$ cat src/rtl/mem_rsp_decoupler.sv
// rtl/mem_rsp_decoupler.sv - credit-limited decoupler between a ready/valid requester and a fixed-latency memory port
// Responses land in a registered FIFO; credits bound in-flight plus buffered responses to BufDepth.
module mem_rsp_decoupler #(
  parameter int unsigned AddrWidth = 32,
  parameter int unsigned DataWidth = 32,
  parameter int          RespLat   = 2,
  parameter int unsigned BufDepth  = 4,
  parameter type mem_req_t = struct packed {
    logic q_valid;
    struct packed {
      logic [AddrWidth-1:0]   addr;
      logic                   write;
      logic [DataWidth-1:0]   data;
      logic [DataWidth/8-1:0] strb;
    } q;
  },
  parameter type mem_rsp_t = struct packed {
    logic q_ready;
    struct packed {
      logic                 valid;
      logic [DataWidth-1:0] data;
    } p;
  }
) (
  input  logic                          clk_i,
  input  logic                          rst_ni,
  input  logic                          req_valid_i,
  output logic                          req_ready_o,
  input  logic [AddrWidth-1:0]          req_addr_i,
  input  logic                          req_write_i,
  input  logic [DataWidth-1:0]          req_wdata_i,
  input  logic [DataWidth/8-1:0]        req_strb_i,
  output logic                          rsp_valid_o,
  input  logic                          rsp_ready_i,
  output logic [DataWidth-1:0]          rsp_rdata_o,
  output mem_req_t                      mem_req_o,
  input  mem_rsp_t                      mem_rsp_i,
  output logic [$clog2(BufDepth+1)-1:0] outstanding_o,
  output logic                          err_o
);

  localparam int unsigned CntWidth = $clog2(BufDepth + 1);
  localparam int unsigned PtrWidth = (BufDepth > 1) ? $clog2(BufDepth) : 1;

  if (BufDepth < 1 || RespLat < 0) begin : g_bad_params
    $error("mem_rsp_decoupler: BufDepth must be >= 1 and RespLat >= 0");
  end

  logic [CntWidth-1:0]  cnt_q, fill_q;
  logic [PtrWidth-1:0]  wr_ptr_q, rd_ptr_q;
  logic [DataWidth-1:0] fifo_q [BufDepth];
  logic                 err_q;
  logic                 has_credit, req_hs, rsp_hs, fifo_full, push, drop, cnt_dec;

  function automatic logic [PtrWidth-1:0] ptr_inc(input logic [PtrWidth-1:0] ptr);
    return (ptr == PtrWidth'(BufDepth - 1)) ? '0 : ptr + 1'b1;
  endfunction

  assign has_credit  = cnt_q < CntWidth'(BufDepth);
  assign req_ready_o = mem_rsp_i.q_ready & has_credit;
  assign req_hs      = req_valid_i & req_ready_o;

  assign rsp_valid_o = (fill_q != '0);
  assign rsp_rdata_o = fifo_q[rd_ptr_q];
  assign rsp_hs      = rsp_valid_o & rsp_ready_i;
  assign fifo_full   = (fill_q == CntWidth'(BufDepth));

  // A pop frees the slot in the same cycle, so a push at full is legal when popping.
  assign push    = mem_rsp_i.p.valid & (cnt_q != '0) & (~fifo_full | rsp_hs);
  assign drop    = mem_rsp_i.p.valid & ~push;
  // Guard keeps the credit counter from wrapping if a stray push left extra entries.
  assign cnt_dec = rsp_hs & (cnt_q != '0);

  assign outstanding_o = cnt_q;
  assign err_o         = err_q;

  always_comb begin
    mem_req_o         = '0;
    mem_req_o.q_valid = req_valid_i & has_credit;
    mem_req_o.q.addr  = req_addr_i;
    mem_req_o.q.write = req_write_i;
    mem_req_o.q.data  = req_wdata_i;
    mem_req_o.q.strb  = req_strb_i;
  end

  always_ff @(posedge clk_i or negedge rst_ni) begin
    if (!rst_ni) begin
      cnt_q    <= '0;
      fill_q   <= '0;
      wr_ptr_q <= '0;
      rd_ptr_q <= '0;
      err_q    <= 1'b0;
    end else begin
      if (req_hs && !cnt_dec) begin
        cnt_q <= cnt_q + 1'b1;
      end else if (!req_hs && cnt_dec) begin
        cnt_q <= cnt_q - 1'b1;
      end

      if (push && !rsp_hs) begin
        fill_q <= fill_q + 1'b1;
      end else if (!push && rsp_hs) begin
        fill_q <= fill_q - 1'b1;
      end

      if (push) begin
        wr_ptr_q <= ptr_inc(wr_ptr_q);
      end
      if (rsp_hs) begin
        rd_ptr_q <= ptr_inc(rd_ptr_q);
      end
      if (drop) begin
        err_q <= 1'b1;
      end
    end
  end

  always_ff @(posedge clk_i) begin
    if (push) begin
      fifo_q[wr_ptr_q] <= mem_rsp_i.p.data;
    end
  end

endmodule
$ cat config.mk
export PLATFORM = asap7
export DESIGN_NAME = mem_rsp_decoupler
export DESIGN_NICKNAME = d
export VERILOG_FILES = /design/src/rtl/mem_rsp_decoupler.sv
export SDC_FILE = /design/constraint.sdc
export NUM_CORES = 1
export LEC_CHECK = 0
export BUFFER_PORTS_ARGS = -buffer_cell BUFx2_ASAP7_75t_R
export CAP_MARGIN = 20
export CORE_MARGIN = 3
export CORE_UTILIZATION = 50
export CORNER = WC
export DETAILED_ROUTE_END_ITERATION = 16
export PLACE_DENSITY = 0.82
export SKIP_CTS_REPAIR_TIMING = 1
export SYNTH_ARGS = -nofsm -noshare
export SYNTH_HDL_FRONTEND = slang
export SYNTH_SLANG_ARGS = --single-unit
$ cat constraint.sdc
# times in ps, capacitances in fF
create_clock -name clk_i -period 850 [get_ports clk_i]
set_clock_uncertainty 15 [all_clocks]
set_input_delay 127.5 -clock clk_i [delete_from_list [all_inputs] [get_ports clk_i]]
set_output_delay 127.5 -clock clk_i [all_outputs]
set_load 2 [all_outputs]
==> results.py, run 1 <==
metrics = {
    "cts": {
        "cts-htree-levels": 4,
        "clk_latency_ps": 124,
        "tritoncts": "built",
        "clock_path_buffers": 2,
        "cts_buffers": 17,
        "clkTransAtPathRegs_ps": 23,
        "clock-sinks": 139,
        "cts_root_buf": "BUFx4",
    },
    "worst_setup_path": {
        "endpoint_kind": "output pin",
        "critPathLaunchType": "register",
        "path_common_cell": "AO21x1",
        "cp_slowest_cell": "BUFx6f",
        "cp_max_fo": 105,
        "worstSetupPathType": "register to output pin",
        "ff2ff_path_depth": 5,
        "cp_cell_sequence": "BUFx6f -> NOR2x1 -> AO21x1 -> AO21x1 -> BUFx2",
        "cpPeakStageDelay_ps": 114,
        "crit_arrival_ps": 530,
        "required_ps": 708,
    },
    "yosys": {
        "synth.most_common_cell": "INVx1",
        "synth_common_cells": "INVx1 (135), AND4x1 (129), DFFHQNx1 (128)",
        "synth.largest_area_cell": "DFFHQNx1",
        "synth_fa_ha_area_share_pct": 0.188,
        "syn-instance-count": 905,
        "synthXorXnorAreaFrac_pct": 0.887,
        "synth_compound_area_share_pct": 22.9,
        "synth_ff_type": "DFFHQNx1",
        "ys_seq_area_share_pct": 38.2,
        "synth_top_area_share_pct": 34.4,
        "avgSynthCellArea_sq_um": 0.120,
        "netlist_area_sq_um": 109,
        "ys_types": 35,
        "synthSimpleGateAreaFrac_pct": 21.0,
        "synth_comb_area_leader": "compound AO/OA/AOI/OAI gates",
        "synth_area_leaders": "DFFHQNx1 (34%), AND4x1 (12%), AO21x2 (11%), BUFx2 (8.3%), AO21x1 (6.4%)",
        "yosys_warnings": 1,
        "async_reset_ff_share_pct": 7.91,
        "synth.ff_latch_count": 139,
    },
    "timing": {
        "setup_slack_ps": 177,
        "fin_crit_sh_pct": 79.1,
        "fmax_ghz": 1.49,
        "rsz0062_at_grt": "false",
        "maxSlewHeadroom_pct": 15.6,
        "setup_viol": 0,
        "hold_violations": 0,
        "max_slew.worst_pin.slew_ps": 270,
        "maxSlewViolCount": 0,
        "fin_tns_setup_ps": 0,
        "fin_crit_ps": 673,
    },
    "placement": {
        "placed_cell_area_sq_um": 106,
        "portBuffers": 76,
        "place_ws_ps": 252,
        "dp_hpwl_um": 1410,
        "gp_congestion": 0.507,
    },
    "die": {
        "die_w_um": 20.7,
        "dieArea_sq_um": 430,
        "fp-row-count": 53,
        "io_pins": 215,
        "core_area_sq_um": 210,
        "start_util_pct": 51.6,
        "chipHeight_um": 20.7,
    },
    "global_route": {
        "grt_use_m4_pct": 3.64,
        "grt_util_m2_pct": 13.3,
        "grt-busiest-layer": "M2",
        "grt_use_total_pct": 6.27,
        "grt_max_degree": 106,
        "first_global_vias": 6764,
        "grt_pass1_wl_um": 3510,
        "overflow": 0,
        "grtUsagem3_pct": 11.5,
    },
    "cells_and_area": {
        "post-route-util_pct": 53.2,
        "fin_nets": 978,
        "final.fill_count": 1128,
        "num_antenna_cells": 0,
        "drive_gt1_share_pct": 33.4,
        "synthToLayoutAreaGrowth_pct": 3.08,
        "fin_area_sq_um": 112,
    },
    "power": {
        "power_density_nw_per_um2": 8320,
        "p_leak_nw": 1260,
        "ir_drop_v": 0.00321,
    },
    "drt": {
        "vias": 7510,
        "postRouteAntennaNets": 0,
        "drt_wl_total_um": 2310,
        "route.detailed.drc": 0,
        "wl_per_cell_um": 2.33,
        "drtPass1Iterations": 4,
        "drt_iter0_drc": 215,
        "drt-vias-per-instance": 7.59,
    },
    "status": {
        "status": "finished clean",
    },
    "hold_path": {
        "hp-class": "primary input to async pin",
    },
    "job": {
        "cap_violations": 0,
    },
}
[per-stage QoR]
stage / cells / power, W / hold slack [ps]
global route: 989 / 0.000966 / 7.18
global placement: 956 / 0.000771 / 64.5
CTS: 988 / 0.000936 / -11.3
floorplan: 915 / 0.000718 / 62.1
detailed placement: 956 / 0.000777 / 65.1
finish: 989 / 0.000931 / 12.8
[cells in the final DEF (no fill, tap or decap), types with 5 or more instances in the layout]
| cell | instances |
|---|---|
| DFFHQNx1 | 128 |
| TIEHIx1 | 11 |
| BUFx10 | 18 |
| AO21x1 | 79 |
| DFFASRHQNx1 | 11 |
| AND2x2 | 8 |
| INVx3 | 5 |
| NAND2x1 | 35 |
| AND4x1 | 129 |
| XNOR2x2 | 6 |
| OA211x2 | 34 |
| BUFx2 | 81 |
| NOR2x1 | 37 |
| INVx1 | 134 |
| AO21x2 | 118 |
[power by group]
| group | internal, W | switching, W |
|---|---|---|
| Clock | 0.0000975 | 0.0000644 |
| Combinational | 0.000222 | 0.000216 |
| Sequential | 0.000288 | 0.0000417 |
| Total | 0.000608 | 0.000322 |
[critical path, delay by kind of cell, from the launching register on]
family,cells,cell delay [ps]
buf+inv,2,151
compound gates,2,76
flops,1,94
simple gates,1,56
[kinds of logic after synthesis]
family,after synthesis
compound gates,245
xor+xnor,6
buf+inv,287
fa+ha+maj,1
simple gates,226
other cells,1
flops,139
[path summary, 6_finish.rpt]
path                            slack (ps)             start          endpoint
worst max register to register         245  outstanding_o[2]     fifo_q[3][10]
worst min register to register          65     fifo_q[2][18]     fifo_q[2][18]
max in group asynchronous              772            rst_ni  outstanding_o[0]
min in group clk_i                      31     mem_rsp_i[32]             err_o
worst max-delay path                   177       rd_ptr_q[0]    rsp_rdata_o[5]
worst min-delay path                    13            rst_ni  outstanding_o[1]
[cell type report]
type | count | area, sq um | area share [%]
inverter | 137 | 6.04 | 5.39
clock inverter | 10 | 0.889 | 0.795
tie | 11 | 0.481 | 0.430
sequential | 139 | 41.5 | 37.1
clock buffer | 22 | 4.77 | 4.26
timing repair buffer | 86 | 6.40 | 5.72
multi-input combinational | 478 | 48.7 | 43.5
tap | 106 | 3.09 | 2.76
[sequential cells by signal, summed over array words and instances, names as in the netlist]
name           count
fill_q             3
rd_ptr_q           2
fifo_q           128
outstanding_o      3
err_o              1
wr_ptr_q           2
[routing by layer]
layer	vias to the layer above	wire, um
M1	2919	-
M2	3934	796
M3	448	1040
M4	173	355
M5	36	110
M6	0	5
M7	-	0
Note: power is estimated with default switching activity, not from simulation.
==> run 2: changes to the inputs <==
--- a/config.mk
+++ b/config.mk
@@ -5,13 +5,14 @@
 export SDC_FILE = /design/constraint.sdc
 export NUM_CORES = 1
 export LEC_CHECK = 0
+export ABC_AREA = 1
 export BUFFER_PORTS_ARGS = -buffer_cell BUFx2_ASAP7_75t_R
 export CAP_MARGIN = 20
 export CORE_MARGIN = 3
 export CORE_UTILIZATION = 50
 export CORNER = WC
 export DETAILED_ROUTE_END_ITERATION = 16
-export PLACE_DENSITY = 0.82
+export PLACE_DENSITY = 0.81
 export SKIP_CTS_REPAIR_TIMING = 1
 export SYNTH_ARGS = -nofsm -noshare
 export SYNTH_HDL_FRONTEND = slang
==> constraint.sdc (replaced) <==
# times in ps, capacitances in fF
create_clock -name clk_i -period 700 [get_ports clk_i]
set_clock_uncertainty 15 [all_clocks]
set_input_delay 105 -clock clk_i [delete_from_list [all_inputs] [get_ports clk_i]]
set_output_delay 105 -clock clk_i [all_outputs]
set_load 2 [all_outputs]
==> run 2 against run 1 <==
  * Sequential power up 25%
  * Setup slack got worse by 120 ps
  * Wire length shrank 12%
  * Area after synthesis is 3.5% higher
  * Critical endpoint is now rsp_rdata_o[10]
  * Largest cell class unchanged
==> results.py, run 2 <==
metrics = {
    "drt": {
        "drt_wl_total_um": 2030,
        "wl_per_cell_um": 2.04,
        "drtPass1Iterations": 4,
        "drt_iter0_drc": 129,
        "drt-vias-per-instance": 6.67,
        "route.detailed.drc": 0,
        "postRouteAntennaNets": 0,
        "vias": 6621,
    },
    "power": {
        "clkPwrFrac_pct": 20.6,
        "swShare_pct": 36.5,
        "finalPower_w": 0.00131,
        "sequentialPowerShare_pct": 31.7,
        "p_leak_nw": 1290,
        "power.switching_w": 0.000477,
        "power_density_nw_per_um2": 10800,
        "pwr-share-comb_pct": 47.7,
        "ir_drop_v": 0.00297,
        "p_int_w": 0.000829,
    },
    "cells_and_area": {
        "drive_gt1_share_pct": 30.3,
        "layout_commonest_cell": "AO21x1",
        "final_cell_mix": "AO21x1 (192), DFFHQNx1 (128), NAND2x2 (124), BUFx2 (82), INVx1 (76)",
        "num_antenna_cells": 0,
        "largest_register": "fifo_q",
        "synthToLayoutAreaGrowth_pct": 7.58,
        "largest_register_ff_count": 128,
        "layout.cells.non_filler": 993,
        "fin_nets": 980,
    },
    "timing": {
        "rsz0062_at_grt": "false",
        "hold_violations": 0,
        "fin_hold_ws_ps": 7.81,
        "maxSlewHeadroom_pct": 16.2,
        "fin_tns_setup_ps": 0,
        "fin_crit_ps": 644,
        "setup_slack_ps": 56.3,
        "fin_crit_sh_pct": 92.0,
        "fmax_ghz": 1.55,
        "maxSlewViolCount": 0,
        "max_slew.worst_pin.slew_ps": 268,
        "setup_viol": 0,
    },
    "yosys": {
        "netlist_area_sq_um": 112,
        "synth_top_area_share_pct": 33.2,
        "synth_compound_area_share_pct": 22.6,
        "synth.ff_latch_count": 139,
        "avgSynthCellArea_sq_um": 0.128,
        "ys_types": 25,
        "synthXorXnorAreaFrac_pct": 1.29,
        "async_reset_ff_share_pct": 7.91,
        "synth.most_common_cell": "AO21x1",
        "synth_common_cells": "AO21x1 (192), DFFHQNx1 (128), NAND2x2 (124)",
        "yosys_warnings": 1,
        "synthSimpleGateAreaFrac_pct": 26.7,
        "synth_fa_ha_area_share_pct": 0.182,
        "synth_ff_type": "DFFHQNx1",
        "synth_comb_area_leader": "simple AND/OR/NAND/NOR gates",
        "synth.largest_area_cell": "DFFHQNx1",
        "syn-instance-count": 874,
        "synth_area_leaders": "DFFHQNx1 (33%), NAND2x2 (16%), AO21x1 (15%), OAI21x1 (7.5%), BUFx2 (6.9%)",
        "ys_seq_area_share_pct": 37.0,
    },
    "global_route": {
        "grt_pass1_wl_um": 3210,
        "first_global_vias": 6343,
        "grt_max_degree": 67,
        "overflow": 0,
        "grt_use_total_pct": 5.63,
    },
    "placement": {
        "portBuffers": 76,
        "place_ws_ps": 172,
        "gp_congestion": 0.519,
        "dpl.cell_count": 958,
        "dp_hpwl_um": 1370,
    },
    "job": {
        "cap_violations": 0,
    },
    "worst_setup_path": {
        "cp_slowest_cell": "BUFx3",
        "endpoint_kind": "output pin",
        "path_common_cell": "AO21x1",
        "cp_max_fo": 66,
        "cpPeakStageDelay_ps": 138,
        "critPathLaunchType": "register",
        "cp_cell_sequence": "BUFx3 -> AO21x1 -> AO21x1 -> NAND2x1 -> BUFx2",
        "crit_family": "buffers and inverters",
        "crit_arrival_ps": 524,
        "path_buf_inv": 2,
        "worstSetupPathType": "register to output pin",
        "required_ps": 580,
    },
    "cts": {
        "clkTransAtPathRegs_ps": 25,
        "clock-sinks": 139,
        "cts-htree-levels": 4,
        "tritoncts": "built",
        "clock_path_buffers": 2,
        "cts_root_buf": "BUFx4",
        "clk_latency_ps": 127,
        "cts_buffers": 17,
    },
    "die": {
        "start_util_pct": 51.5,
        "dieArea_sq_um": 440,
        "die_w_um": 21.0,
        "fp-row-count": 54,
        "core_area_sq_um": 218,
        "io_pins": 215,
        "chipHeight_um": 21.0,
    },
    "status": {
        "status": "finished clean",
    },
    "hold_path": {
        "hp-class": "primary input to register",
    },
}
run 2: changes by cell type in the layout (fill, tap and decap cells not counted), moves of 58 or more:
cell / previous run / this run
AO21x1: 79 / 192
AND4x1: 129 / 0
NAND2x2: 0 / 124
OAI21x1: 2 / 72
AO21x2: 118 / 0
INVx1: 134 / 76
run 2: cell families (layout without fill, tap and decap cells):
| kind of cell | after synthesis | count (layout) |
|---|---|---|
| AO/OA/AOI/OAI | 266 | 266 |
| XOR/XNOR | 9 | 9 |
| adder cells (fa/ha/maj) | 1 | 1 |
| buffers and inverters | 203 | 204 |
| flip-flops | 139 | 139 |
| other | 1 | 11 |
| AND/OR/NAND/NOR | 255 | 255 |
run 2: worst min-delay path, delay by kind of cell:
family / cells / cell delay, ps
buffers and inverters: 1 / 33
and+or+nand+nor: 2 / 33
run 2: final timing paths:
check / startpoint / endpoint / slack [ps] / depth (start not counted)
max in group asynchronous: rst_ni / wr_ptr_q[0] / 622 / 3
min in group asynchronous: rst_ni / outstanding_o[0] / 8 / 3
worst max register to register: fill_q[0] / fifo_q[1][5] / 167 / 10
worst min register to register: err_o / err_o / 67 / 1
worst max-delay path: rd_ptr_q[0] / rsp_rdata_o[10] / 56 / 5
worst min-delay path: mem_rsp_i[23] / fifo_q[0][23] / 8 / 3
run 2: power by group through the flow:
| stage | Sequential [W] | Clock [W] | Combinational, W |
|---|---|---|---|
| 2_1_floorplan | 0.000414 | 0 | 0.000550 |
| 3_3_place_gp | 0.000419 | 0 | 0.000624 |
| 3_5_place_dp | 0.000421 | 0 | 0.000630 |
| 4_1_cts | 0.000414 | 0.000272 | 0.000633 |
| 5_1_grt | 0.000420 | 0.000278 | 0.000662 |
| 6_report | 0.000414 | 0.000269 | 0.000624 |
run 2: final cells by class:
cell class / instances / area [sq um]
sequential: 139 / 41.5
tie: 11 / 0.481
tap: 108 / 3.15
multi-input combinational: 531 / 57.0
inverter: 82 / 3.76
timing repair buffer: 90 / 6.84
clock buffer: 29 / 7.79
clock inverter: 3 / 0.292
fill: 1068 / 97.3
run 2: layer usage:
layer / vias up / GRT usage (%) / wire length (um)
M7: - / 0 / 0
M6: 0 / 0.467 / 15
M5: 32 / 2.26 / 124
M4: 183 / 3.37 / 232
M3: 239 / 10.2 / 895
M2: 3483 / 11.6 / 759
M1: 2684 / - / -
run 2: stage by stage:
stage                     area (sq um)  util, %
after floorplan                    113        -
after global placement             113     51.6
after detailed placement           113     51.6
after CTS                          121     55.3
after global routing               121     55.4
final                              121     55.4
==> run 3: changes to the inputs <==
--- a/config.mk
+++ b/config.mk
@@ -9,10 +9,10 @@
 export BUFFER_PORTS_ARGS = -buffer_cell BUFx2_ASAP7_75t_R
 export CAP_MARGIN = 20
 export CORE_MARGIN = 3
-export CORE_UTILIZATION = 50
+export CORE_UTILIZATION = 55
 export CORNER = WC
 export DETAILED_ROUTE_END_ITERATION = 16
-export PLACE_DENSITY = 0.81
+export PLACE_DENSITY = 0.87
 export SKIP_CTS_REPAIR_TIMING = 1
 export SYNTH_ARGS = -nofsm -noshare
 export SYNTH_HDL_FRONTEND = slang
==> run 3 against run 2 <==
  * Wire length is 3.1% lower
  * Flip-flop and latch count stayed put
  * Cell area is 2.3% lower
  * Global-route usage is 0.28 points higher
  * Largest power group unchanged
  * Total power is 6.2% lower
  * Largest cell class unchanged
  * Core utilization is 3.6 points higher
  * First-iteration DRC count is 11% higher
  * Combinational power hardly changed
  * Die area is 6.5% lower
  * Clock power is 30% lower
  * Via count is 1.6% higher
  * Fmax is 1.1% higher
==> results.py, run 3 (synthesis gave the netlist of run 2 again) <==
metrics = {
    "cells_and_area": {
        "fin_area_sq_um": 118,
        "layout_commonest_cell": "AO21x1",
        "num_antenna_cells": 0,
        "largest_register": "fifo_q",
        "drive_gt1_share_pct": 30.4,
        "final_cell_mix": "AO21x1 (192), DFFHQNx1 (128), NAND2x2 (124), BUFx2 (83), INVx1 (76)",
        "fin_nets": 981,
        "synthToLayoutAreaGrowth_pct": 5.15,
        "largest_register_ff_count": 128,
    },
    "global_route": {
        "grt_use_total_pct": 5.92,
        "grt_max_degree": 67,
        "grt_pass1_wl_um": 3160,
        "first_global_vias": 6386,
        "overflow": 0,
    },
    "die": {
        "dieArea_sq_um": 412,
        "core_area_sq_um": 200,
        "chipHeight_um": 20.3,
        "fp-row-count": 52,
        "start_util_pct": 56.1,
        "die_w_um": 20.3,
        "io_pins": 215,
    },
    "hold_path": {
        "hp-class": "primary input to register",
    },
    "placement": {
        "portBuffers": 76,
        "place_ws_ps": 168,
        "dp_hpwl_um": 1320,
        "placed_cell_area_sq_um": 112,
        "gp_congestion": 0.519,
    },
    "cts": {
        "clk_latency_ps": 125,
        "tritoncts": "built",
        "cts_root_buf": "BUFx4",
        "cts-htree-levels": 4,
        "cts_buffers": 17,
        "clkTransAtPathRegs_ps": 23,
        "clock_path_buffers": 2,
        "clock-sinks": 139,
    },
    "worst_setup_path": {
        "worstSetupPathType": "register to output pin",
        "crit_arrival_ps": 517,
        "required_ps": 580,
        "endpoint_kind": "output pin",
        "cp_max_fo": 66,
        "critPathLaunchType": "register",
    },
    "status": {
        "status": "finished clean",
    },
    "drt": {
        "wl_m4_um": 241,
        "vias": 6724,
        "dr_wl_m3_um": 901,
        "drt_wl_total_um": 1970,
        "drt-vias-per-instance": 6.79,
        "wl_per_cell_um": 1.98,
        "drt_iter0_drc": 143,
        "postRouteAntennaNets": 0,
        "wl_m2_um": 712,
        "route.detailed.drc": 0,
        "drtPass1Iterations": 4,
    },
    "power": {
        "pwr-share-comb_pct": 50.8,
        "sequentialPowerShare_pct": 33.8,
        "power_density_nw_per_um2": 10400,
        "clkPwrFrac_pct": 15.4,
        "swShare_pct": 38.6,
        "power.switching_w": 0.000473,
        "ir_drop_v": 0.00291,
        "p_int_w": 0.000752,
        "p_leak_nw": 1230,
        "finalPower_w": 0.00123,
    },
    "timing": {
        "max_slew.worst_pin.slew_ps": 259,
        "rsz0062_at_grt": "false",
        "fin_crit_ps": 637,
        "fmax_ghz": 1.57,
        "setup_viol": 0,
        "maxSlewHeadroom_pct": 19.1,
        "hold_violations": 0,
        "fin_tns_setup_ps": 0,
        "setup_slack_ps": 63.3,
        "fin_crit_sh_pct": 91.0,
        "maxSlewViolCount": 0,
        "fin_hold_ws_ps": 9.31,
    },
    "job": {
        "cap_violations": 0,
    },
}
## run 3: cell count changes in the layout (fill, tap and decap cells not counted), sizes merged
cell,before,now
BUF,119,116
INV,85,89
## run 3: worst paths after layout
path / startpoint / endpoint / slack, ps / depth (start not counted)
min in group asynchronous: rst_ni / outstanding_o[2] / 11 / 3
worst min register to register: err_o / err_o / 68 / 1
worst min-delay path: mem_rsp_i[20] / fifo_q[0][20] / 9 / 3
worst max-delay path: rd_ptr_q[0] / rsp_rdata_o[26] / 63 / 5
max in group asynchronous: rst_ni / wr_ptr_q[1] / 622 / 3
worst max register to register: fill_q[0] / fifo_q[0][0] / 163 / 10
## run 3: final cells by class
cell class / instances / area, sq um
Fill cell: 971 / 82.1
Multi-Input combinational cell: 531 / 57.0
Sequential cell: 139 / 41.5
Timing Repair Buffer: 91 / 6.85
Clock buffer: 25 / 4.87
Inverter: 82 / 3.76
Tap cell: 104 / 3.03
Clock inverter: 7 / 0.583
Tie cell: 11 / 0.481
## run 3: critical path, stage by stage, from the launching register on
cell and delay [ps]:
DFFASRHQNx1 100, BUFx3 139, AO21x1 61, AO21x1 32, NAND2x1 17, BUFx2 35
## run 3: layer usage
| layer | vias up | track usage [%] | share of wire (%) |
|---|---|---|---|
| M1 | 2686 | - | - |
| M2 | 3531 | 12.5 | 36 |
| M3 | 295 | 10.9 | 46 |
| M4 | 170 | 3.19 | 12 |
| M5 | 42 | 2.24 | 5.3 |
| M6 | 0 | 0.309 | 0.25 |
| M7 | - | 0 | 0 |
## run 3: power by group through the flow
stage | clock, W | combinational (W) | sequential [W]
final | 0.000189 | 0.000624 | 0.000414
after global routing | 0.000197 | 0.000662 | 0.000420
after CTS | 0.000190 | 0.000632 | 0.000414
after detailed placement | 0 | 0.000630 | 0.000420
after global placement | 0 | 0.000623 | 0.000419
after floorplan | 0 | 0.000550 | 0.000414
## run 3: through the flow
step           utilization, %  instances
3_3_place_gp             56.2        955
5_1_grt                  59.0        990
6_report                 59.0        990
3_5_place_dp             56.2        955
2_1_floorplan               -        884
4_1_cts                  58.9        987
